Note: the PDK is modified. The flow below ran on IHP SG13G2 with a modified .lib file, in which the cells' delays, pin capacitances and power were randomly rescaled. The results are therefore not those of the original IHP SG13G2. The other PDK files (.lef, .gds, wire RC) are unchanged.

==> config.mk <==
export PLATFORM = ihp-sg13g2
export DESIGN_NAME = rob_ar_scheduler
export DESIGN_NICKNAME = d
export VERILOG_FILES = /design/src/rtl/rob_ar_scheduler_pkg.sv /design/src/rtl/rob_ar_scheduler_arb.sv /design/src/rtl/rob_ar_scheduler.sv
export SDC_FILE = /design/constraint.sdc
export NUM_CORES = 1
export LEC_CHECK = 0
export ABC_AREA = 1
export BUFFER_PORTS_ARGS = -buffer_cell sg13g2_buf_2
export CORE_UTILIZATION = 40
export DETAILED_ROUTE_END_ITERATION = 10
export GPL_ROUTABILITY_DRIVEN = 0
export HOLD_SLACK_MARGIN = 0.1
export LIB_FILES = /design/modified/sg13g2_stdcell_typ_1p20V_25C.lib
export PLACE_DENSITY = 0.58
export SYNTH_ARGS = -nofsm -noshare
export SYNTH_HDL_FRONTEND = slang
export SYNTH_SLANG_ARGS = --single-unit
==> constraint.sdc <==
create_clock -name clk -period 2.46 [get_ports clk]
set_input_delay 0.123 -clock clk [delete_from_list [all_inputs] [get_ports clk]]
set_output_delay 0.123 -clock clk [all_outputs]
set_load 0.02 [all_outputs]
==> src/rtl/rob_ar_scheduler_pkg.sv <==
// Shared ID/depth definitions for the reorder-buffer front end.
// Pure typedefs and constants: no latency, no flow control.
package reorder_pkg;
  localparam int ID_WIDTH  = 4;
  localparam int ROB_DEPTH = 2**ID_WIDTH;
  typedef logic [ID_WIDTH-1:0] id_t;
endpackage

==> src/rtl/rob_ar_scheduler_arb.sv <==
// Round-robin arbiter: one-hot grant from req, search starts at the held pointer.
// Grant is combinational; the pointer moves past the winner only when adv is high.
module rr_arbiter #(
  parameter int N = 4
) (
  input  logic         clk,
  input  logic         rst_n,
  input  logic [N-1:0] req,
  input  logic         adv,
  output logic [N-1:0] gnt
);
  localparam int PW = (N > 1) ? $clog2(N) : 1;

  logic [PW-1:0] ptr_q, ptr_d;
  logic [PW:0]   sum;
  logic [PW-1:0] idx;
  logic          found;

  always_comb begin
    gnt   = '0;
    ptr_d = ptr_q;
    found = 1'b0;
    sum   = '0;
    idx   = '0;
    for (int i = 0; i < N; i++) begin
      sum = {1'b0, ptr_q} + (PW+1)'(i);
      if (sum >= (PW+1)'(N)) sum = sum - (PW+1)'(N);
      idx = sum[PW-1:0];
      if (!found && req[idx]) begin
        found    = 1'b1;
        gnt[idx] = 1'b1;
        if (adv) ptr_d = (idx == PW'(N-1)) ? '0 : idx + 1'b1;
      end
    end
  end

  always_ff @(posedge clk or negedge rst_n) begin
    if (!rst_n) ptr_q <= '0;
    else        ptr_q <= ptr_d;
  end
endmodule

==> src/rtl/rob_ar_scheduler.sv <==
// Shares one ROB among NUM_REQ AXI readers: RR-arbitrated AR (1-cycle to m_arvalid), R routed back with 0 latency.
// AR slot holds under m_arready_i=0; grants stall on in-flight IDs or a full ROB; R stalls on the head requester's RREADY.
module rob_ar_scheduler #(
  parameter int NUM_REQ    = 4,
  parameter int DATA_WIDTH = 8,
  parameter int ROB_DEPTH  = reorder_pkg::ROB_DEPTH
) (
  input  logic                                 clk,
  input  logic                                 rst_n,
  input  logic [NUM_REQ*reorder_pkg::ID_WIDTH-1:0] s_arid_i,
  input  logic [NUM_REQ-1:0]                   s_arvalid_i,
  output logic [NUM_REQ-1:0]                   s_arready_o,
  output logic [DATA_WIDTH-1:0]                s_rdata_o,
  output logic [reorder_pkg::ID_WIDTH-1:0]     s_rid_o,
  output logic [NUM_REQ-1:0]                   s_rvalid_o,
  input  logic [NUM_REQ-1:0]                   s_rready_i,
  output logic [reorder_pkg::ID_WIDTH-1:0]     m_arid_o,
  output logic                                 m_arvalid_o,
  input  logic                                 m_arready_i,
  input  logic [DATA_WIDTH-1:0]                m_rdata_i,
  input  logic [reorder_pkg::ID_WIDTH-1:0]     m_rid_i,
  input  logic                                 m_rvalid_i,
  output logic                                 m_rready_o,
  output logic                                 err_o
);
  import reorder_pkg::*;

  localparam int SW = $clog2(NUM_REQ);
  localparam int PW = $clog2(ROB_DEPTH);
  localparam int CW = PW + 1;

  // run_q keeps every ARREADY low while reset is asserted and for the first cycle after it.
  logic                 run_q, run_d;
  logic                 slot_vld_q, slot_vld_d;
  id_t                  slot_id_q, slot_id_d;
  logic [SW-1:0]        slot_src_q, slot_src_d;
  logic [ROB_DEPTH-1:0] inflight_q, inflight_d;
  logic [CW-1:0]        cnt_q, cnt_d;
  logic [SW-1:0]        fifo_q [ROB_DEPTH];
  logic [SW-1:0]        fifo_d [ROB_DEPTH];
  logic [PW:0]          wptr_q, wptr_d, rptr_q, rptr_d;
  logic                 err_q, err_d;

  logic                 slot_can_load, grant_vld, ar_hs, r_hs, fifo_empty;
  logic [NUM_REQ-1:0]   elig, gnt;
  logic [SW-1:0]        grant_idx, head;
  id_t                  grant_id;

  assign slot_can_load = run_q && (!slot_vld_q || m_arready_i);

  always_comb begin
    elig      = '0;
    grant_idx = '0;
    grant_id  = '0;
    for (int k = 0; k < NUM_REQ; k++) begin
      elig[k] = s_arvalid_i[k] && !inflight_q[s_arid_i[k*ID_WIDTH +: ID_WIDTH]]
                && (cnt_q < CW'(ROB_DEPTH));
      if (gnt[k]) begin
        grant_idx = SW'(k);
        grant_id  = s_arid_i[k*ID_WIDTH +: ID_WIDTH];
      end
    end
  end

  rr_arbiter #(.N(NUM_REQ)) u_arb (
    .clk   (clk),
    .rst_n (rst_n),
    .req   (elig),
    .adv   (slot_can_load),
    .gnt   (gnt)
  );

  assign s_arready_o = gnt & {NUM_REQ{slot_can_load}};
  assign grant_vld   = slot_can_load && (|gnt);
  assign ar_hs       = slot_vld_q && m_arready_i;
  assign fifo_empty  = (wptr_q == rptr_q);
  assign head        = fifo_q[rptr_q[PW-1:0]];

  always_comb begin
    s_rvalid_o       = '0;
    s_rvalid_o[head] = m_rvalid_i && !fifo_empty;
  end

  assign m_rready_o  = !fifo_empty && s_rready_i[head];
  assign r_hs        = m_rvalid_i && m_rready_o;
  assign s_rdata_o   = m_rdata_i;
  assign s_rid_o     = m_rid_i;
  assign m_arvalid_o = slot_vld_q;
  assign m_arid_o    = slot_id_q;
  assign err_o       = err_q;

  always_comb begin
    run_d      = 1'b1;
    slot_vld_d = slot_vld_q;
    slot_id_d  = slot_id_q;
    slot_src_d = slot_src_q;
    if (slot_can_load) begin
      slot_vld_d = grant_vld;
      if (grant_vld) begin
        slot_id_d  = grant_id;
        slot_src_d = grant_idx;
      end
    end
    // Tracking starts at grant time so a duplicate ID is blocked while the slot waits.
    inflight_d = inflight_q;
    if (r_hs)      inflight_d[m_rid_i]  = 1'b0;
    if (grant_vld) inflight_d[grant_id] = 1'b1;
    cnt_d  = cnt_q + CW'(grant_vld) - CW'(r_hs);
    fifo_d = fifo_q;
    wptr_d = wptr_q;
    if (ar_hs) begin
      fifo_d[wptr_q[PW-1:0]] = slot_src_q;
      wptr_d                 = wptr_q + 1'b1;
    end
    rptr_d = r_hs ? rptr_q + 1'b1 : rptr_q;
    err_d  = err_q || (m_rvalid_i && (fifo_empty || !inflight_q[m_rid_i]));
  end

  always_ff @(posedge clk or negedge rst_n) begin
    if (!rst_n) begin
      run_q      <= 1'b0;
      slot_vld_q <= 1'b0;
      slot_id_q  <= '0;
      slot_src_q <= '0;
      inflight_q <= '0;
      cnt_q      <= '0;
      fifo_q     <= '{default: '0};
      wptr_q     <= '0;
      rptr_q     <= '0;
      err_q      <= 1'b0;
    end else begin
      run_q      <= run_d;
      slot_vld_q <= slot_vld_d;
      slot_id_q  <= slot_id_d;
      slot_src_q <= slot_src_d;
      inflight_q <= inflight_d;
      cnt_q      <= cnt_d;
      fifo_q     <= fifo_d;
      wptr_q     <= wptr_d;
      rptr_q     <= rptr_d;
      err_q      <= err_d;
    end
  end
endmodule
==> ihp-sg13g2_excerpts/config.mk <==
# Excerpt of ihp-sg13g2/config.mk
# A value set with ?= is a default, which the design's own settings replace.
export DONT_USE_CELLS += \
sg13g2_lgcp_1 \
sg13g2_sighold \
sg13g2_slgcp_1 \
sg13g2_dfrbp_2
export IO_PLACER_V ?= Metal2
export IO_PLACER_H ?= Metal3
export CORE_MARGIN ?= 17.5
export PLACE_DENSITY ?= 0.65
export MIN_ROUTING_LAYER    ?= Metal2
export MAX_ROUTING_LAYER    ?= Metal5
==> ihp-sg13g2_excerpts/tech.lef <==
# Excerpt of ihp-sg13g2/lef/sg13g2_tech.lef
LAYER Metal1
  TYPE ROUTING ;
  DIRECTION HORIZONTAL ;
  PITCH 0.42 ;
  WIDTH 0.16 ;
END Metal1
LAYER Metal2
  TYPE ROUTING ;
  DIRECTION VERTICAL ;
  PITCH 0.48 ;
  WIDTH 0.20 ;
END Metal2
LAYER Metal3
  TYPE ROUTING ;
  DIRECTION HORIZONTAL ;
  PITCH 0.42 ;
  WIDTH 0.20 ;
END Metal3
LAYER Metal4
  TYPE ROUTING ;
  DIRECTION VERTICAL ;
  PITCH 0.48 ;
  WIDTH 0.20 ;
END Metal4
LAYER Metal5
  TYPE ROUTING ;
  DIRECTION HORIZONTAL ;
  PITCH 0.42 ;
  WIDTH 0.20 ;
END Metal5
# Excerpt of ihp-sg13g2/lef/sg13g2_stdcell.lef
SITE CoreSite
  CLASS CORE ;
  SIZE 0.48 BY 3.78 ;
END CoreSite
==> ihp-sg13g2_excerpts/setRC.tcl <==
# Excerpt of ihp-sg13g2/setRC.tcl
# Resistance in kohm and capacitance in pF, per um of wire. Final timing uses extracted values instead.
set_layer_rc -layer Metal2 -resistance 2.53519E-03 -capacitance 1.69121E-04
set_layer_rc -layer Metal3 -resistance 1.54329E-03 -capacitance 1.82832E-04
set_layer_rc -layer Metal4 -resistance 6.31424E-04 -capacitance 1.66454E-04
set_layer_rc -layer Metal5 -resistance 6.84051E-04 -capacitance 8.57431E-05
set_wire_rc -signal -resistance 2.07259E-03 -capacitance 1.73072E-04
set_wire_rc -clock -resistance 2.48603E-03 -capacitance 1.44812E-04
==> ihp-sg13g2_excerpts/modified/cells.lib <==
/* modified .lib (not the original values) */
/* An excerpt, not the whole library; the values are the modified ones that the flow read. Cells:
   for some kinds of gate, the type with the most total area after synthesis (run 1). Some cells of
   the worst setup path after layout (run 1) are included. Some of that path's arcs have their delay
   table, with only the index points near the path's slews and loads. Further tables are examples,
   with their first few index points only. Other cells, attributes and tables are omitted. */
/* /design/modified/sg13g2_stdcell_typ_1p20V_25C.lib (modified) */
library (sg13g2_stdcell_typ_1p20V_25C) {
  delay_model : table_lookup;
  capacitive_load_unit (1,pf);
  leakage_power_unit : "1pW";
  time_unit : "1ns";
  voltage_unit : "1V";
  input_threshold_pct_fall : 50;
  input_threshold_pct_rise : 50;
  nom_voltage : 1.2;
  output_threshold_pct_fall : 50;
  output_threshold_pct_rise : 50;
  slew_lower_threshold_pct_fall : 20;
  slew_lower_threshold_pct_rise : 20;
  slew_upper_threshold_pct_fall : 80;
  slew_upper_threshold_pct_rise : 80;
  power_lut_template (POWER_7x7ds1) {
    variable_1 : input_transition_time;
    variable_2 : total_output_net_capacitance;
  }
  lu_table_template (TIMING_DELAY_7x7ds1) {
    variable_1 : input_net_transition;
    variable_2 : total_output_net_capacitance;
  }
  power_lut_template (passive_POWER_7x1ds1) {
    variable_1 : input_transition_time;
  }
  cell (sg13g2_a221oi_1) {
    area : 14.5152;
    cell_leakage_power : 89.9779;
    pin (Y) {
      direction : "output";
      function : "!((A1*A2)+(B1*B2)+C1)";
      timing () {
        related_pin : "A1";
        timing_sense : negative_unate;
        timing_type : combinational;
        cell_rise (TIMING_DELAY_7x7ds1) {
          index_1 ("0.0186, 0.0966, 0.174");
          index_2 ("0.001, 0.0234");
          values ( \
            "0.156981, 0.451804", \
            "0.198651, 0.496566", \
            "0.227572, 0.530307" \
          );
        }
      }
    }
    pin (A1) {
      direction : "input";
      capacitance : 0.00385652;
    }
    pin (A2) {
      direction : "input";
      capacitance : 0.00390321;
    }
    pin (B1) {
      direction : "input";
      capacitance : 0.00380189;
    }
    pin (B2) {
      direction : "input";
      capacitance : 0.00392677;
    }
    pin (C1) {
      direction : "input";
      capacitance : 0.00371267;
    }
  }
  cell (sg13g2_and3_1) {
    area : 12.7008;
    cell_leakage_power : 114.396;
    pin (X) {
      direction : "output";
      function : "(A*B*C)";
      timing () {
        related_pin : "A";
        timing_sense : positive_unate;
        timing_type : combinational;
        cell_rise (TIMING_DELAY_7x7ds1) {
          index_1 ("0.0186, 0.0966, 0.174");
          index_2 ("0.001, 0.0234, 0.039");
          values ( \
            "0.132154, 0.243297, 0.307922", \
            "0.178899, 0.290792, 0.355841", \
            "0.212928, 0.327078, 0.392159" \
          );
        }
      }
    }
    pin (A) {
      direction : "input";
      capacitance : 0.00352465;
    }
    pin (B) {
      direction : "input";
      capacitance : 0.00349503;
    }
    pin (C) {
      direction : "input";
      capacitance : 0.00350625;
    }
  }
  cell (sg13g2_buf_1) {
    area : 7.2576;
    cell_leakage_power : 57.3648;
    pin (X) {
      direction : "output";
      function : "A";
      timing () {
        related_pin : "A";
        timing_sense : positive_unate;
        timing_type : combinational;
        cell_fall (TIMING_DELAY_7x7ds1) {
          index_1 ("0.0186, 0.0966, 0.174, 0.3294");
          index_2 ("0.001, 0.0234");
          values ( \
            "0.0706157, 0.144574", \
            "0.114545, 0.190462", \
            "0.141264, 0.219042", \
            "0.177852, 0.260749" \
          );
        }
      }
    }
    pin (A) {
      direction : "input";
      capacitance : 0.00291977;
    }
  }
  cell (sg13g2_buf_8) {
    area : 23.5872;
    pin (X) {
      direction : "output";
      function : "A";
      timing () {
        related_pin : "A";
        timing_sense : positive_unate;
        timing_type : combinational;
        cell_fall (TIMING_DELAY_7x7ds1) {
          index_1 ("0.0186, 0.0966");
          index_2 ("0.001, 0.1872");
          values ( \
            "0.0844747, 0.172303", \
            "0.134265, 0.223714" \
          );
        }
      }
    }
    pin (A) {
      direction : "input";
      capacitance : 0.0110499;
    }
  }
  cell (sg13g2_dfrbpq_1) {
    area : 48.9888;
    cell_leakage_power : 367.572;
    pin (Q) {
      direction : "output";
      function : "IQ";
    }
    pin (CLK) {
      direction : "input";
      capacitance : 0.00398834;
      internal_power () {
        rise_power (passive_POWER_7x1ds1) {
          index_1 ("0.0186, 0.0966, 0.174");
          values ( \
            "0.0110468, 0.0106605, 0.0106869" \
          );
        }
      }
    }
    pin (D) {
      direction : "input";
      capacitance : 0.00204425;
    }
    pin (RESET_B) {
      direction : "input";
      capacitance : 0.00732479;
    }
    ff (IQ,IQN) {
      clear : "RESET_B'";
      clocked_on : "CLK";
      next_state : "D";
    }
  }
  cell (sg13g2_dfrbpq_2) {
    area : 50.8032;
    pin (Q) {
      direction : "output";
      function : "IQ";
      timing () {
        related_pin : "CLK";
        timing_sense : non_unate;
        timing_type : rising_edge;
        cell_fall (TIMING_DELAY_7x7ds1) {
          index_1 ("0.0186, 0.0966");
          index_2 ("0.001, 0.0468");
          values ( \
            "0.211831, 0.291045", \
            "0.259554, 0.338676" \
          );
        }
      }
    }
    pin (CLK) {
      direction : "input";
      capacitance : 0.00400185;
    }
    pin (D) {
      direction : "input";
      capacitance : 0.00204952;
    }
    pin (RESET_B) {
      direction : "input";
      capacitance : 0.00738824;
    }
    ff (IQ,IQN) {
      clear : "RESET_B'";
      clocked_on : "CLK";
      next_state : "D";
    }
  }
  cell (sg13g2_inv_1) {
    area : 5.4432;
    cell_leakage_power : 41.5821;
    pin (Y) {
      direction : "output";
      function : "!(A)";
    }
    pin (A) {
      direction : "input";
      capacitance : 0.00329757;
    }
  }
  cell (sg13g2_inv_2) {
    area : 7.2576;
    pin (Y) {
      direction : "output";
      function : "!(A)";
      timing () {
        related_pin : "A";
        timing_sense : negative_unate;
        timing_type : combinational;
        cell_fall (TIMING_DELAY_7x7ds1) {
          index_1 ("0.0186, 0.0966");
          index_2 ("0.001, 0.0468, 0.078");
          values ( \
            "0.0167837, 0.0695169, 0.102971", \
            "0.0331916, 0.113732, 0.150389" \
          );
        }
      }
    }
    pin (A) {
      direction : "input";
      capacitance : 0.00652611;
    }
  }
  cell (sg13g2_nand2_1) {
    area : 7.2576;
    cell_leakage_power : 44.6851;
    pin (Y) {
      direction : "output";
      function : "!(A*B)";
      timing () {
        related_pin : "B";
        timing_sense : negative_unate;
        timing_type : combinational;
        cell_rise (TIMING_DELAY_7x7ds1) {
          index_1 ("0.0186, 0.0966, 0.174");
          index_2 ("0.001, 0.0234");
          values ( \
            "0.0233016, 0.0794086", \
            "0.0459682, 0.117456", \
            "0.0580254, 0.147928" \
          );
        }
      }
      internal_power () {
        related_pin : "B";
        rise_power (POWER_7x7ds1) {
          index_1 ("0.0186, 0.0966");
          index_2 ("0.001, 0.0234, 0.039");
          values ( \
            "0.00186061, 0.00200133, 0.00197779", \
            "0.0017151, 0.00187149, 0.00187645" \
          );
        }
      }
    }
    pin (A) {
      direction : "input";
      capacitance : 0.00406916;
    }
    pin (B) {
      direction : "input";
      capacitance : 0.00419915;
    }
  }
  cell (sg13g2_nand3_1) {
    area : 9.072;
    pin (Y) {
      direction : "output";
      function : "!(A*B*C)";
      timing () {
        related_pin : "C";
        timing_sense : negative_unate;
        timing_type : combinational;
        cell_fall (TIMING_DELAY_7x7ds1) {
          index_1 ("0.0186, 0.0966, 0.174");
          index_2 ("0.001, 0.0234");
          values ( \
            "0.050293, 0.169411", \
            "0.0729458, 0.196911", \
            "0.0879023, 0.220161" \
          );
        }
      }
    }
    pin (A) {
      direction : "input";
      capacitance : 0.00406048;
    }
    pin (B) {
      direction : "input";
      capacitance : 0.00424338;
    }
    pin (C) {
      direction : "input";
      capacitance : 0.00420063;
    }
  }
  cell (sg13g2_nand4_1) {
    area : 10.8864;
    pin (Y) {
      direction : "output";
      function : "!(A*B*C*D)";
      timing () {
        related_pin : "A";
        timing_sense : negative_unate;
        timing_type : combinational;
        cell_rise (TIMING_DELAY_7x7ds1) {
          index_1 ("0.0186, 0.0966, 0.174");
          index_2 ("0.001, 0.0234, 0.039");
          values ( \
            "0.0239839, 0.0798621, 0.11791", \
            "0.0462223, 0.117918, 0.157115", \
            "0.057263, 0.148266, 0.191835" \
          );
        }
      }
    }
    pin (A) {
      direction : "input";
      capacitance : 0.00404815;
    }
    pin (B) {
      direction : "input";
      capacitance : 0.00424458;
    }
    pin (C) {
      direction : "input";
      capacitance : 0.00427099;
    }
    pin (D) {
      direction : "input";
      capacitance : 0.00422907;
    }
  }
  cell (sg13g2_nor2_1) {
    area : 7.2576;
    cell_leakage_power : 63.0219;
    pin (Y) {
      direction : "output";
      function : "!(A+B)";
      timing () {
        related_pin : "A";
        timing_sense : negative_unate;
        timing_type : combinational;
        cell_rise (TIMING_DELAY_7x7ds1) {
          index_1 ("0.0186, 0.0966");
          index_2 ("0.001, 0.0234");
          values ( \
            "0.0427869, 0.176375", \
            "0.0669228, 0.208121" \
          );
        }
      }
    }
    pin (A) {
      direction : "input";
      capacitance : 0.00425695;
    }
    pin (B) {
      direction : "input";
      capacitance : 0.00408668;
    }
  }
  cell (sg13g2_o21ai_1) {
    area : 9.072;
    cell_leakage_power : 65.8528;
    pin (Y) {
      direction : "output";
      function : "!((A1+A2)*B1)";
      timing () {
        related_pin : "A1";
        timing_sense : negative_unate;
        timing_type : combinational;
        cell_rise (TIMING_DELAY_7x7ds1) {
          index_1 ("0.0186, 0.0966");
          index_2 ("0.001, 0.0234");
          values ( \
            "0.0815466, 0.272825", \
            "0.116325, 0.312359" \
          );
        }
      }
      internal_power () {
        related_pin : "B1";
        rise_power (POWER_7x7ds1) {
          index_1 ("0.0186, 0.0966");
          index_2 ("0.001, 0.0234, 0.039");
          values ( \
            "0.00169162, 0.0022046, 0.00219698", \
            "0.00153842, 0.00196884, 0.00200777" \
          );
        }
      }
    }
    pin (A1) {
      direction : "input";
      capacitance : 0.00424815;
    }
    pin (A2) {
      direction : "input";
      capacitance : 0.00420916;
    }
    pin (B1) {
      direction : "input";
      capacitance : 0.00404413;
    }
  }
  cell (sg13g2_tiehi) {
    area : 7.2576;
    cell_leakage_power : 26.7104;
    pin (L_HI) {
      direction : "output";
      function : "1";
    }
  }
  cell (sg13g2_xnor2_1) {
    area : 14.5152;
    cell_leakage_power : 109.07;
    pin (Y) {
      direction : "output";
      function : "!(A^B)";
      timing () {
        related_pin : "A";
        timing_sense : non_unate;
        timing_type : combinational;
        cell_rise (TIMING_DELAY_7x7ds1) {
          index_1 ("0.0186, 0.0966");
          index_2 ("0.001, 0.0234, 0.039");
          values ( \
            "0.0766985, 0.262845, 0.389649", \
            "0.115532, 0.308202, 0.435519" \
          );
        }
      }
    }
    pin (A) {
      direction : "input";
      capacitance : 0.00618397;
    }
    pin (B) {
      direction : "input";
      capacitance : 0.00559714;
    }
  }
}
(results with the modified .lib)
# Use of the excerpt's cells after synthesis (run 1)
# lib_cell count area_um2
set synth_cells_by_type {}
lappend synth_cells_by_type {dfrbpq_1 74 3625.2}
lappend synth_cells_by_type {nand2_1 237 1720.1}
lappend synth_cells_by_type {nand3_1 98 889.1}
lappend synth_cells_by_type {o21ai_1 60 544.3}
lappend synth_cells_by_type {inv_1 57 310.3}
lappend synth_cells_by_type {xnor2_1 14 203.2}
lappend synth_cells_by_type {nand4_1 18 196.0}
lappend synth_cells_by_type {nor2_1 26 188.7}
lappend synth_cells_by_type {buf_1 19 137.9}
lappend synth_cells_by_type {buf_8 5 117.9}
lappend synth_cells_by_type {a221oi_1 4 58.1}
lappend synth_cells_by_type {and3_1 3 38.1}
lappend synth_cells_by_type {inv_2 5 36.3}
lappend synth_cells_by_type {tiehi 1 7.3}
lappend synth_cells_by_type {{other types (17)} 105 1248.3}
lappend synth_cells_by_type {total 726 9320.6}

# Worst setup path after layout (run 1), arc by arc
# Loads are pin plus wire capacitance. Wire resistance can move a delay away from a plain table lookup.
dict set report layout_launch {
  kind {reg-to-output}
  launch_clock_arrival_ns 0.4651
}
# lib_cell pins edges input_wire_delay_ns input_slew_ns fanout output_load_pF cell_delay_ns t_out_ns
set layout_path_arcs {}
lappend layout_path_arcs {dfrbpq_2 {CLK to Q} {rise to fall} 0.0000 0.0466 5 0.0405 0.2964 0.7615}
lappend layout_path_arcs {nand2_1 {B to Y} {fall to rise} 0.0007 0.0949 1 0.0067 0.0635 0.8256}
lappend layout_path_arcs {nand3_1 {C to Y} {rise to fall} 0.0000 0.0510 1 0.0046 0.0793 0.9050}
lappend layout_path_arcs {nand2_1 {B to Y} {fall to rise} 0.0000 0.0623 1 0.0070 0.0534 0.9585}
lappend layout_path_arcs {nand2_1 {A to Y} {rise to fall} 0.0001 0.0423 1 0.0062 0.0530 1.0115}
lappend layout_path_arcs {nand3_1 {A to Y} {fall to rise} 0.0000 0.0434 1 0.0057 0.0421 1.0537}
lappend layout_path_arcs {nand3_1 {A to Y} {rise to fall} 0.0001 0.0383 2 0.0172 0.1330 1.1868}
lappend layout_path_arcs {nand2_2 {A to Y} {fall to rise} 0.0002 0.1444 3 0.0203 0.0781 1.2651}
lappend layout_path_arcs {nand2_2 {B to Y} {rise to fall} 0.0003 0.0684 1 0.0084 0.0583 1.3237}
lappend layout_path_arcs {nand2_2 {A to Y} {fall to rise} 0.0001 0.0368 2 0.0156 0.0418 1.3656}
lappend layout_path_arcs {nand2_2 {A to Y} {rise to fall} 0.0002 0.0562 8 0.0446 0.1255 1.4913}
lappend layout_path_arcs {buf_1 {A to X} {fall to fall} 0.0005 0.1276 1 0.0049 0.1385 1.6302}
lappend layout_path_arcs {nand4_1 {A to Y} {fall to rise} 0.0000 0.0380 1 0.0052 0.0406 1.6709}
lappend layout_path_arcs {nand3b_1 {B to Y} {rise to fall} 0.0000 0.0486 4 0.0182 0.1522 1.8232}
lappend layout_path_arcs {buf_1 {A to X} {fall to fall} 0.0001 0.1510 1 0.0046 0.1459 1.9691}
lappend layout_path_arcs {buf_1 {A to X} {fall to fall} 0.0001 0.0385 1 0.0048 0.0944 2.0636}
lappend layout_path_arcs {nand2_1 {A to Y} {fall to rise} 0.0000 0.0336 1 0.0143 0.0590 2.1227}
lappend layout_path_arcs {inv_2 {A to Y} {rise to fall} 0.0003 0.0753 1 0.0135 0.0485 2.1715}
lappend layout_path_arcs {buf_8 {A to X} {fall to fall} 0.0002 0.0343 1 0.0230 0.1048 2.2764}
dict set report layout_path_end {
  arrival_time_ns 2.2768
  required_ns 2.3370
  slack_ns 0.0602
}

(results with the modified .lib)
==> reports/metrics.yaml, run 1 <==
status: "finished with violations"
violations: "fanout limit"
fin_setup_tns_ns: 0
cp.required_ns: 2.34
reg2reg_depth: 23
worstHoldStart: "s_arid_i[7]"
portBuffers: 50
cp_cell_sequence: "nand2_1 > nand3_1 > nand2_1 > nand2_1 > nand3_1 > nand3_1 > nand2_2 > nand2_2 > nand2_2 > nand2_2 > buf_1 > nand4_1 > nand3b_1 > buf_1 > buf_1 > nand2_1 > inv_2 > buf_8"
diodes: 0
cts_inserted_buffers: 17
ir_drop_v: 0.0138
path_clk_slew_ns: 0.05
cpLargestDelayFamily: "simple AND/OR/NAND/NOR gates"
cts.path.max_buffers: 2
ys_ff_latch: 74
yosys.cell_types.count: 31
die_h_um: 188
grt_pass1_wl_um: 32800
crit_fanout: 8
finalHoldViolCount: 0
min_to: "inflight_q[4]"
nWellTaps: 0
fin_util: 0.493
slew_headroom: 0.825
rows: 40
antenna_found_initial: 0
end_kind: "primary output"
rsz0062_at_grt: "yes"
hp-class: "primary input to register"
period_share: 0.976
dieArea_um2: 35200
ys_seq_area_frac: 0.389
p_per_area_nw_per_um2: 650
cts-root-buf: "buf_8"
syn-num-nets: 766
dpl.cell_count: 809
drv_slew: 0
routed_wl_um: 20800
initial_core_util: 0.405
synth_top_area_cell: "dfrbpq_1"
grt_usage: 0.0790
criticalPathCategory: "register to primary output"
synth_top_area_frac: 0.389
syn_area_per_cell_um2: 12.8
rr_startpoint: "inflight_q[4]"
nets: 917
drc: 0
crit_path_start_kind: "register"
drv_cap: 0
worst_pin_slew_ns: 0.438
drt_iter0_markers: 451
post_drt_wl_per_cell_um: 23.6
stdcell_area_um2: 11300
ios: 67
max_stage_delay_ns: 0.30
crit-reg2reg-capture: "cnt_q[3]"
place_area_um2: 9880
synth_cells: 726
clock_sinks: 74
synthFlopType: "dfrbpq_1"
die_width_um: 188
syn_to_final_growth_pct: 21.7
layout_min_cycle_time_ns: 2.40
drv_fanout: 1
hold_depth: 6
vias_per_cell: 5.92
critPathSlowestCell: "dfrbpq_2"
clk_latency_ns: 0.47
yosysWarnings: 1
tritoncts: "built"
cts_max_level: 4
synth_area_leaders: "dfrbpq_1 (39%), nand2_1 (18%), nand3_1 (9.5%)"
vias: 5219
drtAntennaViolNets: 0
instances_no_fill: 881
grt_max_degree: 17
leakage_nw: 383
dp_hpwl_um: 16100
yosys-top-cells-count: "nand2_1 (237), nand3_1 (98), dfrbpq_1 (74)"
finalClockSkew_ns: 0.0121
grt_overflow: 0
r2r_setup_slack_ns: 0.06
crit_arrival_ns: 2.28
drive_gt1_frac: 0.199
setup_viol: 0
synth_most_common_cell: "nand2_1"
grt_pass1_vias: 5149
cp_num_buf_inv: 5
power_w: 0.00738
core_um2: 23000
fmax_mhz: 417
first_pass_iters: 4
syn-cell-area_um2: 9320
layer usage:
layer | GRT usage | vias to the layer above | wire length, µm
Metal1 | - | 2715 | -
Metal2 | 0.188 | 2346 | 10300
Metal3 | 0.133 | 155 | 9640
Metal4 | 0.000630 | 3 | 849
Metal5 | 0 | - | 38
worst max path at each step:
stage	startpoint	to	slack [ns]	depth (start not counted)
2_1_floorplan	u_arb.ptr_q[0]	inflight_q[15]	0.37	20
3_3_place_gp	s_arid_i[14]	cnt_q[3]	-0.02	27
3_5_place_dp	s_arid_i[14]	inflight_q[12]	-0.12	21
4_1_cts	inflight_q[3]	s_arready_o[3]	0.008	18
5_1_grt	inflight_q[5]	cnt_q[3]	-0.13	23
6_report	inflight_q[4]	s_arready_o[0]	0.06	18
cell families (layout without fill, tap and decap cells):
logic type / Yosys count / after routing / share of synthesized area
flops: 74 / 74 / 0.389
buf+inv: 100 / 255 / 0.0971
simple gates: 465 / 465 / 0.416
compound gates: 69 / 69 / 0.0707
other cells: 1 / 1 / 0.000779
xor+xnor: 17 / 17 / 0.0265
power by group:
| part | switching (W) | internal, W |
|---|---|---|
| clock network | 0.000520 | 0.000836 |
| logic | 0.00219 | 0.00108 |
| registers | 0.000380 | 0.00237 |
| total | 0.00309 | 0.00428 |
stage by stage:
| step | setup WS, ns | hold WS, ns |
|---|---|---|
| 3_3_place_gp | -0.0175 | 0.246 |
| 2_1_floorplan | 0.369 | 0.246 |
| 3_5_place_dp | -0.116 | 0.246 |
| 6_report | 0.0602 | 0.115 |
| 4_1_cts | 0.00760 | 0.102 |
| 5_1_grt | -0.126 | 0.129 |
flip-flops by register name (all words and copies together), names as in the netlist:
signal / cells
cnt_q: 5
err_o: 1
fifo_q: 32
inflight_q: 16
m_arid_o: 4
m_arvalid_o: 1
rptr_q: 5
run_q: 1
slot_src_q: 2
u_arb.ptr_q: 2
wptr_q: 5
cells in the final DEF (no fill, tap or decap), drive strengths merged:
master	Yosys	routed
xnor2	14	14
nand2	258	258
a21oi	2	2
tiehi	1	1
a221oi	4	4
nor3	13	13
buf	32	179
xor2	3	3
nand3b	5	5
and2	4	4
and3	3	3
nor2	30	30
dlygate4sd3	0	8
dfrbpq	74	74
nand2b	21	21
nand4	18	18
inv	68	68
a21o	3	3
o21ai	60	60
nor4	4	4
nand3	98	98
nor2b	11	11
repair_timing:
item | CTS | global route
setup endpoints to repair | 20 | 36
pin swaps | 4 | 23
hold endpoints to repair | 14 | 0
setup buffers | 3 | 38
gates cloned | 0 | 0
gates resized for setup | 13 | 44
hold buffers | 8 | 0
layout make-up:
type	instances	area, µm²
clock buffers	23	836
fillers	1424	11700
inverters	68	497
multi-input cells	551	4840
flip-flops and latches	74	3650
tie cells	1	7.26
repair buffers	164	1510
worst min-delay path: stages:
cell,delay [ns]
buf_2,0.10
nand2_1,0.07
nand4_1,0.09
nor2_2,0.08
nand2_1,0.04
nand2_1,0.04
No activity file was read; power rests on OpenSTA's default activity.
==> inputs of run 2 (changes only) <==
- CORE_UTILIZATION: 40 -> 25
- PLACE_DENSITY: 0.58 -> 0.39
(results with the modified .lib)
==> run 2 against run 1 <==
  * Worst hold slack improved by 0.013 ns
  * Sequential power hardly changed
  * Highest routed layer is now Metal4
  * Worst setup slack got worse by 0.11 ns
  * The run ends with fanout limit, setup timing unresolved
  * Critical endpoint is now cnt_q[3]
  * Via count down 1.6%
  * Largest cell class unchanged
==> reports/metrics.yaml, run 2 (synthesis gave the netlist of run 1 again) <==
clock_sinks: 74
cts_max_level: 4
cts-root-buf: "buf_8"
die_h_um: 228
grt_usage: 0.0597
dp_hpwl_um: 18300
p_switching_w: 0.00322
fill_cells: 2482
rows: 50
crit-reg2reg-capture: "cnt_q[3]"
routed_wl_um: 23300
first_pass_iters: 4
post_drt_wl_per_cell_um: 26.2
grt_pass1_wl_um: 35200
most-common-layout-cells: "nand2_1 (215), nand3_1 (98), buf_1 (85)"
vias_per_cell: 5.78
r2r_setup_slack_ns: -0.05
cpLargestDelayFamily: "simple AND/OR/NAND/NOR gates"
largest_reg_flops: 32
setup_viol: 3
crit_arrival_ns: 2.84
diodes: 0
path_clk_slew_ns: 0.05
clk_latency_ns: 0.48
die_width_um: 228
syn_to_final_growth_pct: 23.7
worst_pin_slew_ns: 0.427
swShare: 0.425
period_share: 1.02
reg2reg_depth: 26
vias: 5134
criticalPathCategory: "register to register"
layout_min_cycle_time_ns: 2.51
crit_path_start_kind: "register"
power_w: 0.00758
p_per_area_nw_per_um2: 657
drv_slew: 0
nWellTaps: 0
portBuffers: 50
fin_util: 0.317
fmax_mhz: 399
top_register: "fifo_q"
finalClockSkew_ns: 0.0209
min_to: "inflight_q[3]"
grt_overflow: 0
cellInternalPower_w: 0.00436
critPathSlowestCell: "dfrbpq_2"
crit_top_cell: "nand2_2"
grt_max_degree: 17
drt_iter0_markers: 311
dieArea_um2: 52000
cts_inserted_buffers: 17
hold_depth: 4
cts.path.max_buffers: 2
combPwrFrac: 0.457
core_um2: 36400
rsz0062_at_grt: "yes"
grt_pass1_vias: 5300
drv_fanout: 1
finalHoldViolCount: 0
initial_core_util: 0.256
status: "finished with violations"
p_clk_frac: 0.180
max_stage_delay_ns: 0.33
crit_fanout: 8
fin_ws_ns: -0.0469
end_kind: "register"
violations: "fanout limit, setup timing"
drive_gt1_frac: 0.222
slew_headroom: 0.830
hp-class: "primary input to register"
leakage_nw: 763
worstHoldStart: "m_rid_i[0]"
cp.required_ns: 2.80
ir_drop_v: 0.0185
dp_worst_setup_slack_ns: -0.0977
top_regs: "fifo_q: 32 flops, inflight_q: 16 flops"
drtAntennaViolNets: 0
p_seq_frac: 0.363
drv_cap: 0
nets: 924
rr_startpoint: "inflight_q[3]"
cp_num_buf_inv: 3
antenna_found_initial: 0
tritoncts: "built"
final_common_cell: "nand2_1"
drc: 0
ios: 67
## run 2: cell types whose count changed in the layout (fill, tap and decap cells not counted), moves of 2 or more
cell,change
nand2_1,-13
buf_2,+4
buf_8,+4
inv_4,+2
nand2_2,+13
dlygate4sd3_1,+2
buf_1,-2
inv_1,-2
## run 2: worst min-delay path, stage by stage
cell and delay (ns):
buf_2 0.10, nand2_1 0.11, nor3_1 0.08, o21ai_1 0.10
## run 2: routing by layer
metal   global-route usage  wire [µm]
Metal2               0.129      11400
Metal3               0.109      11500
Metal4             0.00194        438
Metal5                   0          0
## run 2: layout make-up
class                   instances  area, µm²  share of cell area
repair buffers                171       1650               0.143
inverters                      68        508              0.0441
flip-flops and latches         74       3660               0.317
multi-input cells             551       4880               0.423
clock buffers                  23        836              0.0725
tie cells                       1       7.26            0.000629
## run 2: power by group through the flow
| stage | registers, W | clock network, W | logic (W) |
|---|---|---|---|
| 6_report | 0.00275 | 0.00136 | 0.00346 |
| 5_1_grt | 0.00281 | 0.00145 | 0.00383 |
| 4_1_cts | 0.00273 | 0.00139 | 0.00319 |
| 3_5_place_dp | 0.00272 | 0 | 0.00312 |
| 3_3_place_gp | 0.00272 | 0 | 0.00312 |
| 2_1_floorplan | 0.00260 | 0 | 0.00231 |
## run 2: worst max path at each step
stage / cells past startpoint / endpoint / slack, ns / start
floorplan: 20 / inflight_q[15] / 0.37 / u_arb.ptr_q[0]
global placement: 21 / inflight_q[7] / -0.08 / s_arid_i[2]
detailed placement: 22 / inflight_q[13] / -0.1 / s_arid_i[2]
CTS: 24 / inflight_q[7] / -0.003 / inflight_q[13]
global route: 21 / inflight_q[12] / -0.20 / inflight_q[7]
finish: 26 / cnt_q[3] / -0.05 / inflight_q[3]
## run 2: timing repair
action	4_1_cts	5_1_grt
endpoints found under the hold margin	10	0
pin swaps	0	33
endpoints found under the setup margin	25	30
hold buffers	10	0
setup buffers	3	16
resized for setup	18	63
## run 2: metrics by stage
| stage | TNS [ns] | hold slack [ns] | cell area, µm² | instances |
|---|---|---|---|---|
| 2_1_floorplan | 0 | 0.246 | 9320 | 726 |
| 3_3_place_gp | -0.700 | 0.246 | 10100 | 838 |
| 3_5_place_dp | -1.34 | 0.246 | 10100 | 838 |
| 4_1_cts | -0.00312 | 0.104 | 11200 | 874 |
| 5_1_grt | -4.18 | 0.139 | 11500 | 888 |
| 6_report | -0.0869 | 0.128 | 11500 | 888 |
